`src/rtl/pipe_stage_reg_pkg.sv`:
```
// Shared defaults, skid-FSM state encoding and bubble control value for pipe_stage_reg.
package pipe_stage_reg_pkg;

  localparam int CTRL_W_DEF = 16;
  localparam int DATA_W_DEF = 64;
  localparam int CNT_W_DEF  = 16;
  localparam int SKID_DEF   = 1;

  typedef enum logic [1:0] {
    ST_EMPTY = 2'd0,
    ST_FULL  = 2'd1,
    ST_SKID  = 2'd2
  } stage_st_e;

  // A bubble carries an all-zero control field.
  localparam logic BUBBLE_BIT = 1'b0;

endpackage

```
`src/rtl/pipe_hold_reg.sv`:
```
// Register slot with load enable and synchronous active-low clear; 1-cycle latency.
// No flow control of its own: the owning stage decides when to load or clear.
module pipe_hold_reg #(
  parameter int W = 8
) (
  input  logic         clk,
  input  logic         clr_n,
  input  logic         ld,
  input  logic [W-1:0] d,
  output logic [W-1:0] q
);

  always_ff @(posedge clk) begin
    if (!clr_n) begin
      q <= '0;
    end else if (ld) begin
      q <= d;
    end
  end

endmodule

```
`src/rtl/pipe_stage_reg.sv`:
```
// Valid/ready pipeline stage with flush, optional one-entry skid and stall counter; 1-cycle latency.
// Backpressure: ready_out is registered (EMPTY/FULL=1, SKID=0) when SKID=1, else ready_in | ~valid_out.
module pipe_stage_reg
  import pipe_stage_reg_pkg::*;
#(
  parameter int CTRL_W = CTRL_W_DEF,
  parameter int DATA_W = DATA_W_DEF,
  parameter int SKID   = SKID_DEF,
  parameter int CNT_W  = CNT_W_DEF
) (
  input  logic              clk,
  input  logic              rst,
  input  logic              valid_in,
  output logic              ready_out,
  input  logic [CTRL_W-1:0] ctrl_in,
  input  logic [DATA_W-1:0] data_in,
  output logic              valid_out,
  input  logic              ready_in,
  output logic [CTRL_W-1:0] ctrl_out,
  output logic [DATA_W-1:0] data_out,
  input  logic              flush,
  output logic [CNT_W-1:0]  stall_cnt,
  input  logic              stall_clr
);

  stage_st_e         state_q, state_d;
  logic              acc, del;
  logic              main_ld, main_from_skid, main_clr, skid_ld;
  logic [CTRL_W-1:0] main_ctrl_d, skid_ctrl;
  logic [DATA_W-1:0] main_data_d, skid_data;

  assign valid_out = (state_q != ST_EMPTY);
  assign acc       = valid_in & ready_out;
  assign del       = valid_out & ready_in;

  always_ff @(posedge clk) begin
    if (!rst) begin
      state_q <= ST_EMPTY;
    end else begin
      state_q <= state_d;
    end
  end

  // Without a skid slot, FULL never sees accept-without-deliver because ready_out drops.
  always_comb begin
    state_d        = state_q;
    main_ld        = 1'b0;
    main_from_skid = 1'b0;
    main_clr       = 1'b0;
    skid_ld        = 1'b0;
    if (flush) begin
      state_d  = ST_EMPTY;
      main_clr = 1'b1;
    end else begin
      case (state_q)
        ST_EMPTY: begin
          if (acc) begin
            main_ld = 1'b1;
            state_d = ST_FULL;
          end
        end
        ST_FULL: begin
          if (acc && del) begin
            main_ld = 1'b1;
          end else if (acc) begin
            skid_ld = 1'b1;
            state_d = ST_SKID;
          end else if (del) begin
            main_clr = 1'b1;
            state_d  = ST_EMPTY;
          end
        end
        ST_SKID: begin
          if (del) begin
            main_ld        = 1'b1;
            main_from_skid = 1'b1;
            state_d        = ST_FULL;
          end
        end
        default: begin
          state_d  = ST_EMPTY;
          main_clr = 1'b1;
        end
      endcase
    end
  end

  assign main_ctrl_d = main_from_skid ? skid_ctrl : ctrl_in;
  assign main_data_d = main_from_skid ? skid_data : data_in;

  // Control is zeroed on every return to a bubble; the payload only clears on reset.
  pipe_hold_reg #(.W(CTRL_W)) u_main_ctrl (
    .clk   (clk),
    .clr_n (rst & ~main_clr),
    .ld    (main_ld),
    .d     (main_ctrl_d),
    .q     (ctrl_out)
  );

  pipe_hold_reg #(.W(DATA_W)) u_main_data (
    .clk   (clk),
    .clr_n (rst),
    .ld    (main_ld),
    .d     (main_data_d),
    .q     (data_out)
  );

  generate
    if (SKID != 0) begin : g_skid
      logic rdy_q;

      pipe_hold_reg #(.W(CTRL_W)) u_skid_ctrl (
        .clk   (clk),
        .clr_n (rst & ~flush),
        .ld    (skid_ld),
        .d     (ctrl_in),
        .q     (skid_ctrl)
      );

      pipe_hold_reg #(.W(DATA_W)) u_skid_data (
        .clk   (clk),
        .clr_n (rst & ~flush),
        .ld    (skid_ld),
        .d     (data_in),
        .q     (skid_data)
      );

      always_ff @(posedge clk) begin
        if (!rst) begin
          rdy_q <= 1'b1;
        end else begin
          rdy_q <= (state_d != ST_SKID);
        end
      end

      // Reset gating keeps ready low while held in reset and high right after release.
      assign ready_out = rst & rdy_q;
    end else begin : g_noskid
      assign skid_ctrl = {CTRL_W{BUBBLE_BIT}};
      assign skid_data = '0;
      assign ready_out = rst & (ready_in | ~valid_out);
    end
  endgenerate

  always_ff @(posedge clk) begin
    if (!rst) begin
      stall_cnt <= '0;
    end else if (stall_clr) begin
      stall_cnt <= '0;
    end else if (valid_out && !ready_in && !(&stall_cnt)) begin
      stall_cnt <= stall_cnt + 1'b1;
    end
  end

endmodule

```
`config.mk`:
```
export PLATFORM = ihp-sg13g2
export DESIGN_NAME = pipe_stage_reg
export DESIGN_NICKNAME = d
export VERILOG_FILES = /design/src/rtl/pipe_stage_reg_pkg.sv /design/src/rtl/pipe_hold_reg.sv /design/src/rtl/pipe_stage_reg.sv
export SDC_FILE = /design/constraint.sdc
export NUM_CORES = 1
export LEC_CHECK = 0
export ABC_AREA = 1
export ABC_CLOCK_PERIOD_IN_PS = 1600
export BUFFER_PORTS_ARGS = -buffer_cell sg13g2_buf_2
export CAP_MARGIN = 10
export CORE_MARGIN = 24
export CORE_UTILIZATION = 50
export DETAILED_ROUTE_END_ITERATION = 6
export PLACE_DENSITY = 0.84
export SLEW_MARGIN = 20
export SYNTH_ARGS = -nofsm -noshare
export SYNTH_HDL_FRONTEND = slang
export SYNTH_HIERARCHICAL = 1
export SYNTH_SLANG_ARGS = --single-unit
export TNS_END_PERCENT = 5
```
`constraint.sdc`:
```
create_clock -name clk -period 1.6 [get_ports clk]
set_input_delay 0.16 -clock clk [delete_from_list [all_inputs] [get_ports clk]]
set_output_delay 0.16 -clock clk [all_outputs]
set_load 0.05 [all_outputs]
```
==> run summary, run 1 <==
status -> finished, violations left
violated checks -> fanout limit, setup timing
share of cells above drive strength 1 -> 36.2%
clk buf depth -> 3
Leak -> 1130 nW
clock transition at the registers of the reported paths -> 0.03 ns
CTS tree -> done
Metal3 WL -> 16,500 um
Metal4 Wirelength -> 1680 um
CTS Root Cell -> buf_8
Metal2 wire length -> 23,200 um
fill count -> 2,097
post-route ant nets -> 0
most frequent cells in the layout -> inv_1 (349), nand2_2 (264), nand2_1 (245), buf_2 (203), tiehi (179)
vias in the first global route -> 9,665
GR Layer Usage Metal4 -> 0.140%
synthesized flop and latch total -> 179
sequential area share after synthesis -> 41.4%
f_max -> 0.577 GHz
dpl ws -> -0.0173 ns
Synth Cell Area -> 0.0212 sq mm
Metal3 Use GR -> 12.4%
core area -> 0.0412 sq mm
kind of cell adding the most delay to the critical path -> simple AND/OR/NAND/NOR gates
Final Hold Viols -> 0
total CTS buffers -> 49
port bufs -> 183
Final Setup Violations -> 14
via/cell ratio -> 4.88
CP max-delay cell -> dfrbpq_2
Layout area overhead -> 22.3%
io pins -> 184
first-pass GRT wire length -> 63,300 um
RSZ-0062 raised after global routing -> true
fin. max-slew vios -> 0
critical-path cell list -> inv_1, nor3_2, nand4_1, nor3_2, nand4_1, nor3_2, nand3_1, buf_4, buf_2, nand3_1, nand2_1, nor2_1
hold crit path type -> input pin to flip-flop
setup TNS -> -1.33 ns
most used cell, CP -> nor3_2
peak supply drop -> 0.0160 V
Gate Count Post-Synth -> 1,419
Top Usage Layer GRT -> Metal2
Synth Warn # -> 7
startpoint type of the worst setup path -> flip-flop
P per Cell Area -> 455 mW/mm^2
post-layout min period -> 1.73 ns
nets -> 2,020
Worst Skew -> 0.00831 ns
routed len/inst -> 21.3 um
Antenna Cells -> 0
largest net degree at the start of global routing -> 17
H-tree depth -> 5
Vias -> 9,494
Setup crit end kind -> flip-flop
CP bufs+invs -> 3
antenna violations before repair -> 0
Max-Cap Viols -> 0
Well Taps -> 0
GPL Wtd Cong -> 0.534
Worst Tran Pin Value -> 0.336 ns
Clk Latency, worst-skew pair -> 0.37 ns
Crit path largest cell delay -> 0.20 ns
post-route clock period utilization -> 108%
Metal2 usage -> 21.8%
DRT Pass-1 Iters -> 5
Sink Count -> 179
final setup margin -> -0.134 ns
total die area -> 0.0645 sq mm
Avg Inst Size Synth -> 14.9 sq um
DPL Wire Length -> 31,500 um
CP max FO -> 5
Die Y -> 254 um
Initial Util -> 51.5%
grt ovf -> 0
Die Span X -> 254 um
DR iter-0 viols -> 647
max-fanout violation count -> 1
critical path class -> flip-flop to flip-flop
count of cell types in the netlist -> 28
Relative slew margins -> 86.6%
CP Data Arrival Time -> 1.98 ns
Detailed Route WL -> 41,500 um
commonest non-fill, non-tap cell in the layout -> inv_1
drc violations -> 0
WP data required -> 1.84 ns
Core Rows -> 53
Total Routing Usage GR -> 8.31%
[final cells by class]
| type | count | area (sq um) | share of cell area [%] |
|---|---|---|---|
| Tie cell | 179 | 1300 | 5.01 |
| Clock inverter | 13 | 70.8 | 0.273 |
| Clock buffer | 50 | 1510 | 5.83 |
| Inverter | 342 | 1960 | 7.56 |
| Timing Repair Buffer | 351 | 3400 | 13.1 |
| Sequential cell | 179 | 8780 | 33.9 |
| Multi-Input combinational cell | 832 | 8910 | 34.4 |
[cells in the mapped netlist]
cell | number | area (sq um)
nand3b_1 | 1 | 12.7
nand2_1 | 247 | 1790
nor2b_1 | 21 | 191
inv_2 | 1 | 7.26
buf_4 | 13 | 189
nand3_1 | 18 | 163
nand2b_1 | 1 | 9.07
inv_8 | 3 | 54.4
nor2b_2 | 140 | 1780
nand2_2 | 262 | 2850
nor2_1 | 22 | 160
buf_8 | 15 | 354
mux2_1 | 80 | 1450
buf_16 | 20 | 907
a22oi_1 | 1 | 10.8
nor2_2 | 9 | 98.0
a21oi_2 | 1 | 14.5
buf_2 | 2 | 18.1
inv_16 | 2 | 68.9
inv_1 | 336 | 1830
xnor2_1 | 11 | 160
buf_1 | 11 | 79.8
nor3_2 | 3 | 49.0
tiehi | 5 | 36.3
o21ai_1 | 3 | 27.2
dfrbpq_1 | 179 | 8770
a21oi_1 | 10 | 90.7
nand4_1 | 2 | 21.8
[state kept, by name (all words and copies together), names as in the netlist]
signal,cells
g_skid.u_skid_data/q,64
u_main_data/q,64
g_skid.u_skid_ctrl/q,16
stall_cnt,16
u_main_ctrl/q,16
state_q,2
g_skid.rdy_q,1
[routing by layer]
layer   share of wire (%)  up-vias
Metal1                  -     5052
Metal2                 56     4175
Metal3                 40      262
Metal4                4.0        5
Metal5              0.058        -
[stage by stage]
stage	util (%)	power [mW]	instances	instance area [sq um]	hold WS, ns
finish	63.0	11.8	1946	25900	0.0207
global route	63.0	12.2	1946	25900	0.00172
CTS	62.5	11.8	1928	25700	0.000102
detailed placement	57.5	7.27	1835	23700	0.309
global placement	57.5	7.25	1834	23700	0.307
floorplan	-	7.05	1593	22500	0.278
[path summary, 6_finish.rpt]
kind | from | endpoint | slack, ns | depth (start not counted)
hold / removal | data_in[24] | g_skid.u_skid_data/q[24] | 0.02 | 5
setup / recovery | stall_cnt[2] | stall_cnt[6] | -0.13 | 12
hold reg to reg | stall_cnt[3] | stall_cnt[3] | 0.31 | 2
setup reg to reg | stall_cnt[2] | stall_cnt[6] | -0.13 | 12
[power by group]
part / internal (mW) / switching [mW]
registers: 6.18 / 0.0347
clock network: 3.00 / 1.53
logic: 0.455 / 0.607
total: 9.63 / 2.17
[cells by family (layout without fill, tap and decap cells)]
group	Yosys count	in the layout	synth area share, %
other	5	179	0.171
flip-flops	179	179	41.4
XOR/XNOR	11	11	0.753
multiplexers	80	80	6.85
AO/OA/AOI/OAI	15	15	0.676
AND/OR/NAND/NOR	726	726	33.6
buffers and inverters	403	756	16.5
[worst min-delay path: stages]
cell and delay [ns]:
buf_2 0.06, inv_1 0.04, nand2_2 0.04, nand2_2 0.03, nor2b_2 0.02
[what timing repair did]
item / CTS / global route
hold buffers: 27 / 0
gates resized for setup: 2 / 12
hold endpoints to repair: 28 / 0
endpoints found under the setup margin: 2 / 46
setup buffers: 3 / 18
pin swaps: 1 / 5
No activity file was read; power rests on OpenSTA's default activity.
==> run 2, diff against run 1 <==
--- a/config.mk
+++ b/config.mk
@@ -10,9 +10,10 @@
 export BUFFER_PORTS_ARGS = -buffer_cell sg13g2_buf_2
 export CAP_MARGIN = 10
 export CORE_MARGIN = 24
-export CORE_UTILIZATION = 50
+export CORE_UTILIZATION = 35
 export DETAILED_ROUTE_END_ITERATION = 6
-export PLACE_DENSITY = 0.84
+export GPL_TIMING_DRIVEN = 0
+export PLACE_DENSITY = 0.64
 export SLEW_MARGIN = 20
 export SYNTH_ARGS = -nofsm -noshare
 export SYNTH_HDL_FRONTEND = slang
==> run summary, run 2 (synthesized netlist as in run 1, its figures left out) <==
Final Setup Violations -> 14
peak supply drop -> 0.0130 V
Clk Latency, worst-skew pair -> 0.39 ns
Crit path depth -> 15
f_max -> 0.598 GHz
Final Hold Viols -> 0
share of cells above drive strength 1 -> 37.7%
worst hold slack -> 0.0217 ns
Layout area overhead -> 31.9%
part of the power in registers -> 52.0%
Clk pwr share -> 37.8%
CP endpoint -> stall_cnt[7]
first-pass GRT wire length -> 66,900 um
Power, Total -> 11.9 mW
Well Taps -> 0
sw frac -> 18.3%
total internal power -> 9.76 mW
post-layout min period -> 1.67 ns
Gate power share -> 10.2%
Leak -> 2170 nW
largest net degree at the start of global routing -> 17
final setup margin -> -0.0715 ns
port bufs -> 183
most frequent cells in the layout -> inv_1 (349), nand2_2 (269), nand2_1 (240), buf_2 (211), tiehi (179)
Initial Util -> 35.6%
RSZ-0062 raised after global routing -> true
io pins -> 184
R2R Setup Slk -> -0.07 ns
Core Rows -> 64
dpl ws -> -0.899 ns
Setup crit end kind -> flip-flop
total die area -> 0.0865 sq mm
DR iter-0 viols -> 298
vias in the first global route -> 9,892
nets -> 2,087
total CTS buffers -> 49
Setup crit start -> stall_cnt[3]
startpoint type of the worst setup path -> flip-flop
status -> finished, violations left
CP bufs+invs -> 6
fin. max-slew vios -> 0
WP data required -> 1.87 ns
antenna violations before repair -> 0
Worst Skew -> 0.00508 ns
CTS Root Cell -> buf_8
hold crit path type -> input pin to flip-flop
CP max FO -> 4
Vias -> 9,260
core area -> 0.0595 sq mm
Die Span X -> 294 um
reg2reg start -> stall_cnt[3]
CTS tree -> done
most used cell, CP -> nor3_2
clk buf depth -> 3
post-route ant nets -> 0
Sink Count -> 179
max-fanout violation count -> 1
grt ovf -> 0
routed len/inst -> 21.9 um
via/cell ratio -> 4.60
Max-Cap Viols -> 0
DPL Wire Length -> 33,900 um
Crit path largest cell delay -> 0.21 ns
post-route clock period utilization -> 104%
P per Cell Area -> 428 mW/mm^2
GPL Wtd Cong -> 0.494
critical path class -> flip-flop to flip-flop
Post-Layout Cell Count -> 2,012
clock transition at the registers of the reported paths -> 0.03 ns
Worst Tran Pin Value -> 0.451 ns
dpl cells -> 1,837
critical-path cell list -> inv_4, nor3_2, nand4_1, buf_2, nor3_2, nand4_1, buf_2, nor3_2, nand3_1, buf_4, buf_8, buf_8, nand3_1, nand2_1, nor2_1
sw power -> 2.18 mW
violated checks -> fanout limit, setup timing
Detailed Route WL -> 44,000 um
commonest non-fill, non-tap cell in the layout -> inv_1
Antenna Cells -> 0
drc violations -> 0
biggest regs -> g_skid.u_skid_data/q x64, u_main_data/q x64
terminus of the critical flop-to-flop path -> stall_cnt[7]
R2R cell count -> 15
kind of cell adding the most delay to the critical path -> simple AND/OR/NAND/NOR gates
CP Data Arrival Time -> 1.94 ns
DRT Pass-1 Iters -> 4
Die Y -> 294 um
Relative slew margins -> 82.0%
CP max-delay cell -> dfrbpq_2
H-tree depth -> 5
Total Routing Usage GR -> 6.77%
-- run 2: cell types whose count changed in the layout (fill, tap and decap cells not counted), moves of 2 or more --
| cell | change |
|---|---|
| nand2_2 | +5 |
| buf_4 | +7 |
| dlygate4sd3_1 | +50 |
| a21oi_1 | -2 |
| a21oi_2 | +2 |
| buf_2 | +8 |
| buf_16 | +22 |
| buf_8 | +9 |
| nand2_1 | -5 |
| buf_1 | -30 |
-- run 2: timing repair --
action                                 in CTS  in global routing
hold buffers                               75                  2
resized for setup                          34                 25
endpoints found under the hold margin      75                  2
pin swaps                                  12                 11
setup endpoints to repair                 163                146
setup buffers                              42                  3
-- run 2: how the worst min path moves through the flow --
stage                       start                       end  slack, ns  cells past startpoint
finish                data_in[63]  g_skid.u_skid_data/q[63]       0.02                      5
global placement     stall_cnt[3]              stall_cnt[3]       0.30                      2
detailed placement  stall_cnt[13]             stall_cnt[13]       0.31                      2
CTS                    data_in[1]   g_skid.u_skid_data/q[1]      0.002                      5
floorplan                     rst                state_q[1]       0.28                      2
global route          data_in[11]  g_skid.u_skid_data/q[11]      0.005                      5
-- run 2: per-stage QoR --
| stage | TNS (ns) | instance area (sq um) | utilization (%) |
|---|---|---|---|
| detailed placement | -92.26 | 24600 | 41.3 |
| floorplan | -1.48 | 22500 | - |
| CTS | -1.41 | 27900 | 46.8 |
| global route | -5.72 | 27900 | 47.0 |
| finish | -0.795 | 27900 | 47.0 |
| global placement | -4.30 | 24100 | 40.6 |
-- run 2: layer usage --
metal | up-vias | wire length (um) | global-route usage, %
Metal4 | 0 | 491 | 0.0798
Metal1 | 5183 | - | -
Metal3 | 70 | 18600 | 10.6
Metal2 | 4007 | 25000 | 17.1
Metal5 | - | 0 | 0
-- run 2: worst reg2reg max path: stages (launching register included) --
cell and delay [ns]:
dfrbpq_2 0.21, inv_4 0.03, nor3_2 0.10, nand4_1 0.13, buf_2 0.13, nor3_2 0.10, nand4_1 0.11, buf_2 0.11
nor3_2 0.11, nand3_1 0.11, buf_4 0.11, buf_8 0.08, buf_8 0.07, nand3_1 0.04, nand2_1 0.06, nor2_1 0.06
-- run 2: layout make-up --
class	count	area, sq um
multi-input combinational	832	8940
sequential	179	8780
inverter	342	1960
tie	179	1300
fill	3585	31500
clock buffer	49	1500
timing repair buffer	357	3840
clock inverter	13	70.8
buffer	61	1550
-- run 2: power groups by stage --
stage	clock, mW	combinational [mW]	sequential, mW
5_1_grt	4.84	1.32	6.22
2_1_floorplan	0	0.635	6.42
3_3_place_gp	0	1.05	6.27
6_report	4.52	1.21	6.21
4_1_cts	4.64	1.22	6.21
3_5_place_dp	0	1.09	6.27
